## src/rtl/pwm_servo_array_if.sv

```systemverilog
// Setpoint write port and active-value readback between the motor bus decoder and the servo PWM block.
interface pwm_servo_array_if #(
    parameter int WIDTH = 8
);
    logic             wr_en;
    logic [7:0]       wr_chan;
    logic [WIDTH-1:0] wr_data;
    logic [7:0]       rd_chan;
    logic [WIDTH-1:0] rd_data;

    modport master (output wr_en, wr_chan, wr_data, rd_chan, input rd_data);
    modport slave  (input wr_en, wr_chan, wr_data, rd_chan, output rd_data);
endinterface

```

## src/rtl/pwm_servo_array.sv

```systemverilog
// Multi-channel servo PWM: shared prescaler/frame timing, per-channel setpoint, slew-limited
// active value and registered pulse, plus pause-to-neutral and a command watchdog failsafe.
module pwm_servo_lane #(
    parameter int WIDTH     = 8,
    parameter int MIN_TICKS = 255,
    parameter int SLEW_STEP = 0,
    parameter int FCW       = 13
) (
    input  logic             clk_12MHz,
    input  logic             reset,
    input  logic             tick,
    input  logic             boundary,
    input  logic             to_neutral,
    input  logic             wr_hit,
    input  logic [WIDTH-1:0] wr_data,
    input  logic [FCW-1:0]   frame_cnt,
    output logic             pwm,
    output logic [WIDTH-1:0] active
);
    localparam logic [WIDTH-1:0] NEUTRAL = WIDTH'((1 << (WIDTH - 1)) - 1);
    // A step at least as large as the value range can never bind, so treat it as unlimited.
    localparam int               STEP_C  = (SLEW_STEP >= (1 << WIDTH)) ? 0 : SLEW_STEP;
    localparam logic [WIDTH-1:0] STEP    = WIDTH'(STEP_C);
    localparam int               CW      = WIDTH + FCW + 1;

    logic [WIDTH-1:0] setpoint, target, next_active;
    logic             pulse_on;

    always_comb begin
        target      = to_neutral ? NEUTRAL : setpoint;
        next_active = target;
        if (STEP_C != 0) begin
            if (target > active && (target - active) > STEP)
                next_active = active + STEP;
            else if (active > target && (active - target) > STEP)
                next_active = active - STEP;
        end
        pulse_on = CW'(frame_cnt) < (CW'(MIN_TICKS) + CW'(active));
    end

    always_ff @(posedge clk_12MHz or posedge reset) begin
        if (reset) begin
            setpoint <= NEUTRAL;
            active   <= NEUTRAL;
            pwm      <= 1'b0;
        end else begin
            // Boundary samples the old setpoint, so a write on that cycle lands a frame later.
            if (wr_hit)
                setpoint <= wr_data;
            if (boundary) begin
                active <= next_active;
                pwm    <= 1'b1;
            end else if (tick) begin
                pwm <= pulse_on;
            end
        end
    end
endmodule

module pwm_servo_array #(
    parameter int CHANNELS        = 4,
    parameter int WIDTH           = 8,
    parameter int CLK_DIV         = 47,
    parameter int PERIOD_TICKS    = 5100,
    parameter int MIN_TICKS       = 255,
    parameter int SLEW_STEP       = 0,
    parameter int WATCHDOG_FRAMES = 50
) (
    input  logic                clk_12MHz,
    input  logic                reset,
    input  logic                pause,
    pwm_servo_array_if.slave    bus,
    output logic [CHANNELS-1:0] pwm,
    output logic                frame_start,
    output logic                failsafe
);
    localparam int FCW = $clog2(PERIOD_TICKS);
    localparam int PSW = (CLK_DIV > 1) ? $clog2(CLK_DIV) : 1;
    localparam int WDW = $clog2(WATCHDOG_FRAMES + 2);
    localparam logic [WDW-1:0] WD_MAX = WDW'(WATCHDOG_FRAMES);

    if (CHANNELS < 1 || CHANNELS > 16 || WIDTH < 1 || WIDTH > 16 || CLK_DIV < 1 ||
        MIN_TICKS < 1 || MIN_TICKS + (1 << WIDTH) - 1 >= PERIOD_TICKS ||
        SLEW_STEP < 0 || WATCHDOG_FRAMES < 0) begin : g_param_err
        $error("pwm_servo_array: illegal parameter combination");
    end

    logic [PSW-1:0]                  prescaler;
    logic [FCW-1:0]                  frame_cnt;
    logic [WDW-1:0]                  wd_cnt, wd_cnt_next;
    logic                            tick, boundary, wr_valid, to_neutral;
    logic [CHANNELS-1:0][WIDTH-1:0]  active;

    assign tick        = (prescaler == PSW'(CLK_DIV - 1));
    assign boundary    = tick && (frame_cnt == '0);
    assign wr_valid    = bus.wr_en && (bus.wr_chan < 8'(CHANNELS));
    assign to_neutral  = pause | failsafe;
    assign wd_cnt_next = (wd_cnt == WD_MAX) ? wd_cnt : wd_cnt + 1'b1;

    always_ff @(posedge clk_12MHz or posedge reset) begin
        if (reset) begin
            prescaler   <= '0;
            frame_cnt   <= '0;
            frame_start <= 1'b0;
        end else begin
            prescaler   <= tick ? '0 : prescaler + 1'b1;
            frame_start <= boundary;
            if (tick)
                frame_cnt <= (frame_cnt == FCW'(PERIOD_TICKS - 1)) ? '0 : frame_cnt + 1'b1;
        end
    end

    // Watchdog counts frame boundaries since the last in-range write; a write wins over a boundary.
    always_ff @(posedge clk_12MHz or posedge reset) begin
        if (reset) begin
            wd_cnt   <= '0;
            failsafe <= 1'b0;
        end else if (wr_valid) begin
            wd_cnt   <= '0;
            failsafe <= 1'b0;
        end else if (boundary && WATCHDOG_FRAMES != 0) begin
            wd_cnt   <= wd_cnt_next;
            failsafe <= (wd_cnt_next == WD_MAX);
        end
    end

    for (genvar g = 0; g < CHANNELS; g++) begin : g_lane
        pwm_servo_lane #(
            .WIDTH(WIDTH), .MIN_TICKS(MIN_TICKS), .SLEW_STEP(SLEW_STEP), .FCW(FCW)
        ) u_lane (
            .clk_12MHz (clk_12MHz),
            .reset     (reset),
            .tick      (tick),
            .boundary  (boundary),
            .to_neutral(to_neutral),
            .wr_hit    (bus.wr_en && bus.wr_chan == 8'(g)),
            .wr_data   (bus.wr_data),
            .frame_cnt (frame_cnt),
            .pwm       (pwm[g]),
            .active    (active[g])
        );
    end

    always_comb begin
        bus.rd_data = '0;
        for (int i = 0; i < CHANNELS; i++)
            if (bus.rd_chan == 8'(i))
                bus.rd_data = active[i];
    end
endmodule
```

## src/flat_wrapper.sv

```systemverilog
// flat-port wrapper written by rule: the top's interface ports become plain ports
module pwm_servo_array_flat 
#(
    parameter int CHANNELS        = 4,
    parameter int WIDTH           = 8,
    parameter int CLK_DIV         = 47,
    parameter int PERIOD_TICKS    = 5100,
    parameter int MIN_TICKS       = 255,
    parameter int SLEW_STEP       = 0,
    parameter int WATCHDOG_FRAMES = 50
)
  (clk_12MHz, reset, pause, pwm, frame_start, failsafe, bus_wr_en, bus_wr_chan, bus_wr_data, bus_rd_chan, bus_rd_data);
  pwm_servo_array_if #(.WIDTH(WIDTH)) bus_i ();
  input  logic clk_12MHz;
  input  logic reset;
  input  logic pause;
  output logic [CHANNELS-1:0] pwm;
  output logic frame_start;
  output logic failsafe;
  input wire logic [$bits(bus_i.wr_en)-1:0] bus_wr_en;
  input wire logic [$bits(bus_i.wr_chan)-1:0] bus_wr_chan;
  input wire logic [$bits(bus_i.wr_data)-1:0] bus_wr_data;
  input wire logic [$bits(bus_i.rd_chan)-1:0] bus_rd_chan;
  output wire logic [$bits(bus_i.rd_data)-1:0] bus_rd_data;
  assign bus_i.wr_en = bus_wr_en;
  assign bus_i.wr_chan = bus_wr_chan;
  assign bus_i.wr_data = bus_wr_data;
  assign bus_i.rd_chan = bus_rd_chan;
  assign bus_rd_data = bus_i.rd_data;
  pwm_servo_array #(.CHANNELS(CHANNELS), .WIDTH(WIDTH), .CLK_DIV(CLK_DIV), .PERIOD_TICKS(PERIOD_TICKS), .MIN_TICKS(MIN_TICKS), .SLEW_STEP(SLEW_STEP), .WATCHDOG_FRAMES(WATCHDOG_FRAMES)) u_core (.clk_12MHz(clk_12MHz), .reset(reset), .pause(pause), .bus(bus_i), .pwm(pwm), .frame_start(frame_start), .failsafe(failsafe));
endmodule
```

## config.mk

```make
export PLATFORM = ihp-sg13g2
export DESIGN_NAME = pwm_servo_array_flat
export DESIGN_NICKNAME = d
export VERILOG_FILES = /design/src/rtl/pwm_servo_array_if.sv /design/src/rtl/pwm_servo_array.sv /design/src/flat_wrapper.sv
export SDC_FILE = /design/constraint.sdc
export NUM_CORES = 1
export LEC_CHECK = 0
export BUFFER_PORTS_ARGS = -buffer_cell sg13g2_buf_2
export CORE_MARGIN = 20
export CORE_UTILIZATION = 54
export CTS_BUF_LIST = sg13g2_buf_16
export DETAILED_ROUTE_END_ITERATION = 7
export HOLD_SLACK_MARGIN = 0.03
export PLACE_DENSITY = 0.78
export RECOVER_POWER = 25
export REMOVE_ABC_BUFFERS = 1
export SLEW_MARGIN = 20
export SYNTH_ARGS = -nofsm -noshare
export SYNTH_HDL_FRONTEND = slang
export SYNTH_HIERARCHICAL = 1
export SYNTH_SLANG_ARGS = --single-unit
```

## constraint.sdc

```tcl
create_clock -name clk_12MHz -period 1.41 [get_ports clk_12MHz]
set_input_delay 0.0705 -clock clk_12MHz [delete_from_list [all_inputs] [get_ports clk_12MHz]]
set_output_delay 0.0705 -clock clk_12MHz [all_outputs]
set_load 0.02 [all_outputs]
```

# After elaboration in Yosys (flattened, before gate mapping)
# Cells that the tools add are included.
[totals] regBits=95 inputBits=28 out_inout_bits=14 elab_cells=74
[op_classes] n_addsub=7 magnitude_cmp=5 eq_ne=10 muxes=23 n_bitwise=1 n_reduce_logical=11
[op_table] op="8-bit two-way mux" count=8
[op_table] op="13-bit by 9-bit < comparator with 1-bit output" count=4
[op_table] op="8-bit by 8-bit adder with 9-bit output (first input constant)" count=4
[op_table] op="8-bit by 2-bit equality test with 1-bit output (second input constant)" count=4
[op_table] op="6-bit two-way mux" count=4
[op_table] op="6-bit equality test (second input constant)" count=3
[op_table] op="8-bit by 1-bit equality test with 1-bit output (second input constant)" count=2
[op_table] op="8-bit zero test" count=2
[op_table] op="13-bit by 1-bit adder with 13-bit output (second input constant)" count=1
[op_table] op="13-bit equality test (second input constant)" count=1
[op_table] op="13-bit zero test" count=1
[op_table] op="13-bit two-way mux" count=1
[op_table] op="6-bit by 1-bit adder with 6-bit output (second input constant)" count=2
[op_table] op="1-bit two-way mux" count=10
[op_table] op="8-bit by 3-bit < comparator with 1-bit output (second input constant)" count=1
[op_table] op="1-bit logical AND" count=6
[op_table] op="2-bit nonzero test" count=2
[op_table] op="1-bit bitwise OR" count=1

# Logic depth before layout (Yosys ltp)
# Gate-level depths: netlist (run 1).
[depth] depth_word=5 depth_mapped=8 ltp_nobuf=6

# Modules after synthesis
# The synthesis (run 1) kept the hierarchy.
[by_module_without_submodules] module="pwm_servo_lane" instances=4 cells_each=101 area_per_inst_um2=1649.2
[by_module_without_submodules] module="pwm_servo_array" instances=1 cells_each=188 area_per_inst_um2=3218.7

# Least setup slack after synthesis (run 1)
# No wires, ideal clock.
[synth_path] path_kind="register -> register" start="register u_core.prescaler[1]" end="register u_core.g_lane[0].u_lane.active[6]" setup_time_ns=0.130 t_arrival_ns=1.288 setup_slack_ns=-0.008 path_stages_with_launch=9 path_buffers=3 cell_sequence="dfrbpq_1 > nand3_1 > nor3_2 > buf_2 > and4_1 > buf_1 > buf_1 > nand3b_1 > o21ai_1"
[synth_via] elab_chain_len=2
[synth_rtl] item="from (decl)" line="pwm_servo_array.sv:88" source="logic [PSW-1:0] prescaler;"
[synth_rtl] item="from (signal assigned)" line="pwm_servo_array.sv:106" source="prescaler <= tick ? '0 : prescaler + 1'b1;"
[synth_rtl] item="6-bit equality test" line="pwm_servo_array.sv:94" source="assign tick = (prescaler == PSW'(CLK_DIV - 1));"
[synth_rtl] item="via u_core.tick" line="pwm_servo_array.sv:91" source="logic tick, boundary, wr_valid, to_neutral;"
[synth_rtl] item="1-bit logical AND" line="pwm_servo_array.sv:95" source="assign boundary = tick && (frame_cnt == '0);"
[synth_rtl] item="via u_core.boundary" line="pwm_servo_array.sv:91"
[synth_rtl] item="to (signal assigned)" line="pwm_servo_array.sv:51" source="active <= next_active;"
[synth_rtl] item="to (decl)" line="pwm_servo_array.sv:18" source="output logic [WIDTH-1:0] active"
# The timed path passes the listed nets, and every way through them passes these cells.
# A chain may end at the register's enable or synchronous reset.

# Worst setup path in the final report (run 1)
[layout_path] start="register u_core.g_lane[3].u_lane.active[2]" end="register u_core.g_lane[3].u_lane.pwm"
[layout_via] elab_chain_len=4
[layout_rtl] item="from (decl)" line="pwm_servo_array.sv:18"
[layout_rtl] item="from (signal assigned)" line="pwm_servo_array.sv:51"
[layout_rtl] item="8-bit by 8-bit adder with 9-bit output" line="pwm_servo_array.sv:38" source="pulse_on = CW'(frame_cnt) < (CW'(MIN_TICKS) + CW'(active));"
[layout_rtl] item="13-bit by 9-bit < comparator with 1-bit output" line="pwm_servo_array.sv:38"
[layout_rtl] item="1-bit two-way mux" line="pwm_servo_array.sv:53" source="end else if (tick) begin"
[layout_rtl] item="1-bit two-way mux" line="pwm_servo_array.sv:50" source="if (boundary) begin"
[layout_rtl] item="to (signal assigned)" line="pwm_servo_array.sv:54" source="pwm <= pulse_on;"
[layout_rtl] item="to (decl)" line="pwm_servo_array.sv:17" source="output logic pwm,"
# Every way passes these cells. The select of a mux whose other input is x is not followed.

==> impl_metrics.csv, run 1 <==
group,metric,value,unit
status,outcome,"finished, violations left",
status,violations,"max-fanout violations",
critical_path,crit_chain,"nand3_1, nor4_2, a22oi_1, or4_1, nor3_1, a221oi_1",
cells_and_area,drive_above_1_share,12.55,%
routing,drtPass1Iterations,5,
synthesis,yosys.area.top_type,"dfrbpq_1",
synthesis,synth_warnings,8,
run,drv_cap,0,
power_and_ir_drop,ir_drop,0.01061,V
routing,drt-total-wl,19.66,mm
cells_and_area,fin_util,67.10,%
global_routing,grt_usage,8.815,%
synthesis,synthesis.area,9816,um2
routing,drtIter0Drc,407,
clocking,clockBufferDepth,2,
place,port_buffers,41,
global_routing,grt_antenna_before_repair,0,
global_routing,grt_pass1_wl,31.44,mm
timing,min_period_over_period,97.34,%
min_path,hold_class,"input port to flop",
floorplanning,die_width,174.8,um
floorplanning,initial_core_util,56.83,%
synthesis,synth-seq-cells,95,
timing,rsz0062_at_grt,"false",
timing,fin_crit,1.373,ns
critical_path,r2r-start,"u_core/g_lane[3].u_lane/active[2]",
cells_and_area,most-common-layout-cells,"dfrbpq_1, buf_1, nor2_1, o21ai_1, buf_2",
floorplanning,coreArea,17270,um2
critical_path,slowest_stage,"nor4_2",
timing,maxSlewViolCount,0,
cells_and_area,final_common_cell,"dfrbpq_1",
critical_path,critPathMaxFanout,6,
critical_path,r2r_end,"u_core/g_lane[3].u_lane/pwm",
routing,ant_nets,0,
timing,drv_fanout,1,
min_path,hold_depth,2,
global_routing,grt_overflow_total,0,
timing,slew_headroom,89.24,%
place,dpl.hpwl,15.27,mm
clocking,cts_tree,"done",
timing,worst_pin_slew,0.2699,ns
floorplanning,pin_count,42,
synthesis,synth_area_leaders,"dfrbpq_1, o21ai_1, a21oi_1, nor2_1, nand3b_1",
cells_and_area,fin_nets,754,
clocking,root_buffer,"buf_16",
min_path,holdPathEnd,"u_core/g_lane[2].u_lane/setpoint[7]",
cells_and_area,num-fill-cells,794,
power_and_ir_drop,p_leak,0.4376,uW
critical_path,cp-start-kind,"flop",
power_and_ir_drop,p_per_area,581.6,nW/um2
clocking,insertion_delay,0.21,ns
synthesis,synth.distinct_cells,33,
routing,vias,4925,
timing,clock.fmax,728.6,MHz
routing,post_drt_wl_per_cell,27.12,um
place,gp_congestion,0.4856,
critical_path,crit_path_end_kind,"flop",
critical_path,worstPathArrival,1.45,ns
critical_path,worstPathBufferInverterCount,0,
synthesis,syn_inst,592,
clocking,path_clk_slew,0.03,ns
timing,finalSetupViolations,0,
synthesis,avgSynthCellArea,16.58,um2
critical_path,crit_family,"simple AND/OR/NAND/NOR gates",
cells_and_area,diodes,0,
floorplanning,placementRows,34,
global_routing,first_global_vias,4767,
timing,hold_viol_final,0,
critical_path,reg2reg_depth,6,
timing,finClkSkew,0.009487,ns
floorplanning,taps,0,
critical_path,worstSetupPathType,"flop to flop",
min_path,hp-start,"bus_wr_data[7]",
global_routing,grt_max_degree,17,
synthesis,ys_seq_area_share,47.41,%
critical_path,r2r_setup_slack,0.04,ns
critical_path,slowest_delay,0.26,ns
clocking,htree_levels,4,
routing,vias_per_cell,6.793,
critical_path,cp.required,1.49,ns
synthesis,synth_top_area_share,47.41,%
clocking,numCtsBuffers,17,
cells_and_area,syn_to_final_growth,18.08,%
floorplanning,die_area,30560,um2
clocking,clock_sink_count,95,
floorplanning,die_h,174.8,um
routing,drc,0,
timing,finalSetupTns,0,ns
==> where the power goes <==
| part | switching, uW | internal, uW |
|---|---|---|
| Combinational | 170 | 165 |
| Sequential | 68.8 | 3800 |
| Clock | 800 | 1740 |
| Total | 1040 | 5700 |
==> worst max-delay path by stage <==
stage	from	endpoint	slack [ns]	cells after the start
global route	u_core/g_lane[2].u_lane/active[2]	u_core/g_lane[2].u_lane/pwm	0.004	6
CTS	u_core/frame_cnt[7]	u_core/g_lane[1].u_lane/active[2]	0.02	7
detailed placement	u_core/frame_cnt[7]	u_core/g_lane[1].u_lane/active[2]	0.05	7
global placement	u_core/frame_cnt[7]	u_core/g_lane[3].u_lane/active[3]	0.12	7
finish	u_core/g_lane[3].u_lane/active[2]	u_core/g_lane[3].u_lane/pwm	0.04	6
floorplan	u_core/prescaler[1]	u_core/g_lane[0].u_lane/pwm	-0.69	6
==> repair_timing <==
action / in CTS / in global routing
setup buffers: 0 / 6
hold buffers: 7 / 0
gates resized for setup: 0 / 9
hold endpoints to repair: 28 / 0
endpoints found under the setup margin: 0 / 19
==> cell type report <==
cell class / instances / area (um2) / area share, %
clock buffers: 17 / 771.1 / 6.653
clock inverters: 1 / 5.443 / 0.04696
inverters: 48 / 261.3 / 2.254
multi-input cells: 425 / 4694 / 40.50
flip-flops and latches: 95 / 4654 / 40.15
repair buffers: 139 / 1205 / 10.39
==> stage by stage <==
step	std cells	area [um2]	total power [uW]	setup WS (ns)	hold WS, ns
5_1_grt	725	11590	6913	0.004441	0.06413
2_1_floorplan	568	9600	4079	-0.6909	0.1470
3_5_place_dp	694	10630	4211	0.04826	0.2384
4_1_cts	719	11520	6765	0.02229	0.05654
3_3_place_gp	694	10630	4192	0.1195	0.2346
6_report	725	11590	6741	0.03746	0.07889
==> routing by layer <==
| metal | global-route usage [%] | vias to the layer above | wire length [um] |
|---|---|---|---|
| Metal5 | 0 | - | 0 |
| Metal2 | 24.00 | 2264 | 10760 |
| Metal3 | 12.34 | 193 | 7827 |
| Metal1 | - | 2468 | - |
| Metal4 | 0.3674 | 0 | 1079 |
==> Yosys cell counts (all sizes together) <==
cell,instances
mux4,8
nand3b,30
or2,1
inv,48
o21ai,54
buf,24
nand3,28
nor2b,19
nand2b,10
or3,10
nand4,8
a21o,4
dfrbpq,95
nor2,60
and2,16
nor3,23
nor4,14
xor2,4
and4,10
a221oi,9
xnor2,17
nand2,13
and3,8
or4,4
mux2,14
a21oi,49
a22oi,12
==> kinds of logic after synthesis <==
kind of cell,after synthesis,share of synthesized area (%)
compound gates,128,12.69
xor+xnor,21,3.106
simple gates,254,26.23
buf+inv,72,4.862
flops,95,47.41
mux,22,5.693
==> state kept, by name, summed over array words and instances, names as in the netlist <==
register and cells:
u_core/g_lane.u_lane/active 32, u_core/frame_cnt 13, u_core/wd_cnt 6, u_core/g_lane.u_lane/setpoint 32
u_core/frame_start 1, u_core/prescaler 6, u_core/failsafe 1, u_core/g_lane.u_lane/pwm 4
(Power assumes the default switching activity.)
==> inputs of run 2 (changes only) <==
Settings changed: CAP_MARGIN from default to 20, RECOVER_POWER 25 to 100.
==> run 2 against run 1 <==
- the run still ends with max-fanout violations unresolved
- critical path type unchanged
- first-iteration DRC count grew 1.2%
- cell count is the same
- critical endpoint unchanged
- global-route usage is the same
- clock skew is essentially flat
- register-to-register slack is essentially flat
- final area shrank 0.33%
==> impl_metrics.csv, run 2 (synthesized netlist as in run 1, its figures left out) <==
group,metric,value,unit
status,outcome,"finished, violations left",
status,violations,"max-fanout violations",
clocking,clockBufferDepth,2,
place,gp_congestion,0.4856,
timing,fin_crit,1.371,ns
run,drv_cap,0,
routing,drc,0,
cells_and_area,fin_nets,754,
cells_and_area,reg_top3,"u_core/g_lane.u_lane/active x32, u_core/g_lane.u_lane/setpoint x32, u_core/frame_cnt x13",
routing,drt-total-wl,19.62,mm
clocking,path_clk_slew,0.03,ns
critical_path,crit_path_end_kind,"flop",
power_and_ir_drop,fin_total_pwr,6739,uW
routing,drtPass1Iterations,5,
timing,fin_ws,0.03880,ns
clocking,insertion_delay,0.21,ns
timing,hold_viol_final,0,
global_routing,grt_overflow_total,0,
floorplanning,taps,0,
timing,finClkSkew,0.009068,ns
routing,post_drt_wl_per_cell,27.06,um
floorplanning,die_h,174.8,um
routing,vias,4906,
floorplanning,die_area,30560,um2
clocking,numCtsBuffers,17,
power_and_ir_drop,p_leak,0.4364,uW
power_and_ir_drop,p_per_area,583.3,nW/um2
timing,drv_fanout,1,
floorplanning,die_width,174.8,um
cells_and_area,syn_to_final_growth,17.69,%
floorplanning,pin_count,42,
timing,slew_headroom,89.39,%
global_routing,grt_pass1_wl,31.44,mm
critical_path,cp.required,1.49,ns
place,placed_area,10630,um2
floorplanning,placementRows,34,
min_path,hold_class,"input port to flop",
power_and_ir_drop,ir_drop,0.01059,V
place,dpl.hpwl,15.27,mm
timing,rsz0062_at_grt,"false",
timing,min_period_over_period,97.25,%
clocking,root_buffer,"buf_16",
timing,worst_pin_slew,0.2659,ns
place,place_ws,0.04826,ns
cells_and_area,fin_util,66.88,%
place,port_buffers,41,
cells_and_area,final_common_cell,"dfrbpq_1",
floorplanning,coreArea,17270,um2
cells_and_area,drive_above_1_share,10.07,%
clocking,cts_tree,"done",
cells_and_area,diodes,0,
global_routing,grt_max_degree,17,
global_routing,grt_antenna_before_repair,0,
routing,vias_per_cell,6.767,
cells_and_area,most-common-layout-cells,"dfrbpq_1, buf_1, nor2_1, o21ai_1",
clocking,clock_sink_count,95,
clocking,htree_levels,4,
global_routing,grt_usage,8.815,%
routing,ant_nets,0,
critical_path,cp-start-kind,"flop",
global_routing,first_global_vias,4767,
critical_path,critPathMaxFanout,6,
timing,finalSetupViolations,0,
critical_path,worstPathArrival,1.45,ns
critical_path,worstSetupPathType,"flop to flop",
routing,drtIter0Drc,412,
cells_and_area,postLayoutCellArea,11550,um2
floorplanning,initial_core_util,56.83,%
timing,maxSlewViolCount,0,
timing,clock.fmax,729.3,MHz
-- run 2: changes by cell type in the layout (fill, tap and decap cells not counted) --
cell,before,now
buf_2,52,35
buf_1,76,94
buf_4,3,2
-- run 2: per-layer routing --
metal   GRT usage (%)  wire length, um  vias up
Metal5              0               32        -
Metal4         0.3674              962        2
Metal3          12.34             7794      184
Metal2          24.00            10830     2255
Metal1              -                -     2465
-- run 2: through the flow --
step           instances  TNS (ns)  hold slack (ns)
3_5_place_dp         694         0           0.2384
6_report             725         0          0.07908
2_1_floorplan        568    -22.95           0.1470
3_3_place_gp         694         0           0.2346
5_1_grt              725         0          0.06413
4_1_cts              719         0          0.05654
-- run 2: repair_timing --
item                       in CTS  in global routing
setup buffers                   0                  6
resized for setup               0                  9
hold buffers                    7                  0
setup endpoints to repair       0                 19
hold endpoints to repair       28                  0
-- run 2: worst paths after layout --
path | startpoint | endpoint | slack, ns | cells past startpoint
max in group asynchronous | reset | u_core/frame_cnt[6] | 0.78 | 3
min in group asynchronous | reset | u_core/g_lane[0].u_lane/active[2] | 0.28 | 2
setup / recovery | u_core/g_lane[3].u_lane/active[2] | u_core/g_lane[3].u_lane/pwm | 0.04 | 6
hold / removal | bus_wr_data[7] | u_core/g_lane[2].u_lane/setpoint[7] | 0.08 | 2
hold reg to reg | u_core/g_lane[2].u_lane/setpoint[6] | u_core/g_lane[2].u_lane/active[6] | 0.30 | 2
setup reg to reg | u_core/g_lane[3].u_lane/active[2] | u_core/g_lane[3].u_lane/pwm | 0.04 | 6
-- run 2: final cells by class --
class,count,area [um2]
fill,807,5721
multi-input combinational,425,4694
sequential,95,4654
timing repair buffer,139,1167
clock buffer,17,771.1
inverter,48,261.3
clock inverter,1,5.443
-- run 2: worst max-delay path: stages (launching register included) --
cell      delay [ns]
dfrbpq_1        0.23
nand3_1         0.18
nor4_2          0.26
a22oi_1         0.13
or4_1           0.22
nor3_1          0.14
a221oi_1        0.07
-- run 2: report_power, final --
part | internal, uW | switching [uW]
registers | 3800 | 68.5
clock network | 1740 | 798
logic | 164 | 170
total | 5700 | 1040
==> inputs of run 3 (changes only) <==
Settings changed: CELL_PAD_IN_SITES_DETAIL_PLACEMENT from default to 1, CELL_PAD_IN_SITES_GLOBAL_PLACEMENT from default to 2, CORE_UTILIZATION 54 to 37, PLACE_DENSITY 0.78 to default, PLACE_DENSITY_LB_ADDON from default to 0.1.
==> run 3 against run 2 <==
- the run still ends with max-fanout violations unresolved
- core utilization is 22 points lower
- clock skew is 0.0034 ns lower
- global-route usage down 1.5 points
- worst setup slack gained 0.014 ns
- clock power about the same
- maximum frequency grew 1.0%
- register-to-register slack hardly changed
- largest power group unchanged
==> impl_metrics.csv, run 3 (synthesized netlist as in run 1, its figures left out) <==
group,metric,value,unit
floorplanning,pin_count,42,
routing,vias,4814,
timing,hold_viol_final,0,
timing,slew_headroom,87.62,%
routing,drt-total-wl,22.04,mm
timing,finClkSkew,0.005668,ns
cells_and_area,drive_above_1_share,9.660,%
critical_path,slowest_stage,"and4_1",
critical_path,cp-start-kind,"flop",
routing,metal3_length,9.188,mm
floorplanning,coreArea,25830,um2
status,outcome,"finished, violations left",
timing,clock.fmax,736.8,MHz
cells_and_area,num-fill-cells,1771,
global_routing,grt_max_degree,17,
routing,metal2_length,12.53,mm
critical_path,worstSetupPathType,"flop to flop",
global_routing,first_global_vias,5089,
power_and_ir_drop,p_leak,0.8848,uW
cells_and_area,syn_to_final_growth,18.47,%
critical_path,crit_path_end_kind,"flop",
floorplanning,die_width,202.9,um
routing,drtIter0Drc,216,
routing,post_drt_wl_per_cell,29.98,um
cells_and_area,multi_input_area,4678,um2
timing,drv_fanout,1,
place,port_buffers,41,
clocking,cts_tree,"done",
clocking,clockBufferDepth,2,
clocking,root_buffer,"buf_16",
cells_and_area,final_common_cell,"buf_1",
critical_path,crit_chain,"nand3_1, nor3_1, and4_1, buf_8, buf_1, buf_1, o21ai_1",
global_routing,grt_antenna_before_repair,0,
clocking,htree_levels,4,
timing,fin_crit,1.357,ns
routing,wl_metal4,318,um
critical_path,worstPathArrival,1.44,ns
clocking,clock_sink_count,95,
cells_and_area,regArea,4656,um2
place,placed_area,10760,um2
critical_path,cp.required,1.50,ns
routing,ant_nets,0,
power_and_ir_drop,ir_drop,0.006344,V
status,violations,"max-fanout violations",
floorplanning,die_h,202.9,um
floorplanning,taps,0,
routing,drc,0,
power_and_ir_drop,fin_total_pwr,6773,uW
min_path,hold_class,"input port to flop",
routing,drtPass1Iterations,4,
timing,min_period_over_period,96.26,%
critical_path,critPathMaxFanout,8,
global_routing,grt_overflow_total,0,
cells_and_area,diodes,0,
clocking,path_clk_slew,0.03,ns
critical_path,slowest_delay,0.24,ns
cells_and_area,reg_top3,"u_core/g_lane.u_lane/active x32, u_core/g_lane.u_lane/setpoint x32, u_core/frame_cnt x13",
floorplanning,placementRows,42,
cells_and_area,most-common-layout-cells,"buf_1, dfrbpq_1, nor2_1, o21ai_1",
global_routing,grt_pass1_wl,34.84,mm
timing,finalSetupViolations,0,
place,gp_congestion,0.4996,
place,dpl.hpwl,17.87,mm
clocking,numCtsBuffers,17,
timing,rsz0062_at_grt,"true",
cells_and_area,stdcell_count,735,
floorplanning,initial_core_util,38.00,%
critical_path,critical_path.most_common_cell,"buf_1",
timing,worst_pin_slew,0.3103,ns
place,dp.cells,701,
cells_and_area,postLayoutCellArea,11630,um2
cells_and_area,fin_nets,764,
power_and_ir_drop,p_per_area,582.5,nW/um2
global_routing,grt_usage,7.353,%
routing,vias_per_cell,6.550,
run,drv_cap,0,
timing,maxSlewViolCount,0,
floorplanning,die_area,41160,um2
clocking,insertion_delay,0.22,ns
run 3: cell count changes in the layout (fill, tap and decap cells not counted):
cell and delta:
dfrbpq_1 -1, and4_2 -1, buf_4 -2, dfrbpq_2 +1, nor3_2 -2, nor3_1 +2, buf_1 +10, and4_1 +1
buf_8 +2
run 3: critical path, delay by kind of cell (launching register included):
family	cells	cell delay, ns
AND/OR/NAND/NOR	3	0.50
buffers and inverters	3	0.38
flip-flops	1	0.23
AO/OA/AOI/OAI	1	0.10
run 3: where the power goes:
group | switching (uW) | total (uW) | internal, uW
Sequential | 63.6 | 3860 | 3800
Clock | 828 | 2570 | 1740
Combinational | 177 | 343 | 166
Total | 1070 | 6770 | 5700
run 3: area by class of cell:
type	count	area share (%)
timing repair buffer	149	10.81
sequential	95	40.04
inverter	48	2.247
clock buffer	17	6.631
multi-input combinational	425	40.22
clock inverter	1	0.04681
run 3: what timing repair did:
action                                  in CTS  in global routing
endpoints found under the hold margin       28                  0
endpoints found under the setup margin       0                  6
resized for setup                            0                  4
setup buffers                                0                  9
hold buffers                                 7                  0
run 3: path summary, 6_finish.rpt:
kind                                                      from                             endpoint  cells past startpoint  slack (ns)
max                                        u_core/prescaler[1]    u_core/g_lane[1].u_lane/active[2]                      7        0.05
min                                             bus_wr_data[7]  u_core/g_lane[3].u_lane/setpoint[7]                      2        0.08
max reg2reg                                u_core/prescaler[1]    u_core/g_lane[1].u_lane/active[2]                      7        0.05
min reg2reg                u_core/g_lane[2].u_lane/setpoint[3]  u_core/g_lane[2].u_lane/setpoint[3]                      2        0.30
max in group asynchronous                                reset                  u_core/frame_cnt[6]                      3        0.77
min in group asynchronous                                reset    u_core/g_lane[0].u_lane/active[0]                      2        0.19
run 3: through the flow:
step	TNS (ns)	hold slack, ns	utilization, %	worst slack (ns)
after floorplan	-22.95	0.1470	-	-0.6909
after global placement	0	0.2356	41.66	0.07598
after detailed placement	0	0.2446	41.66	0.04771
after CTS	0	0.04452	45.11	0.03796
after global routing	-0.4039	0.05146	45.01	-0.04844
final	0	0.07683	45.01	0.05270
run 3: per-layer routing:
layer	up-vias	share of wire [%]	GRT usage [%]
Metal1	2485	-	-
Metal5	-	0	0
Metal2	2273	57	19.25
Metal3	56	42	11.03
Metal4	0	1.4	0.07454
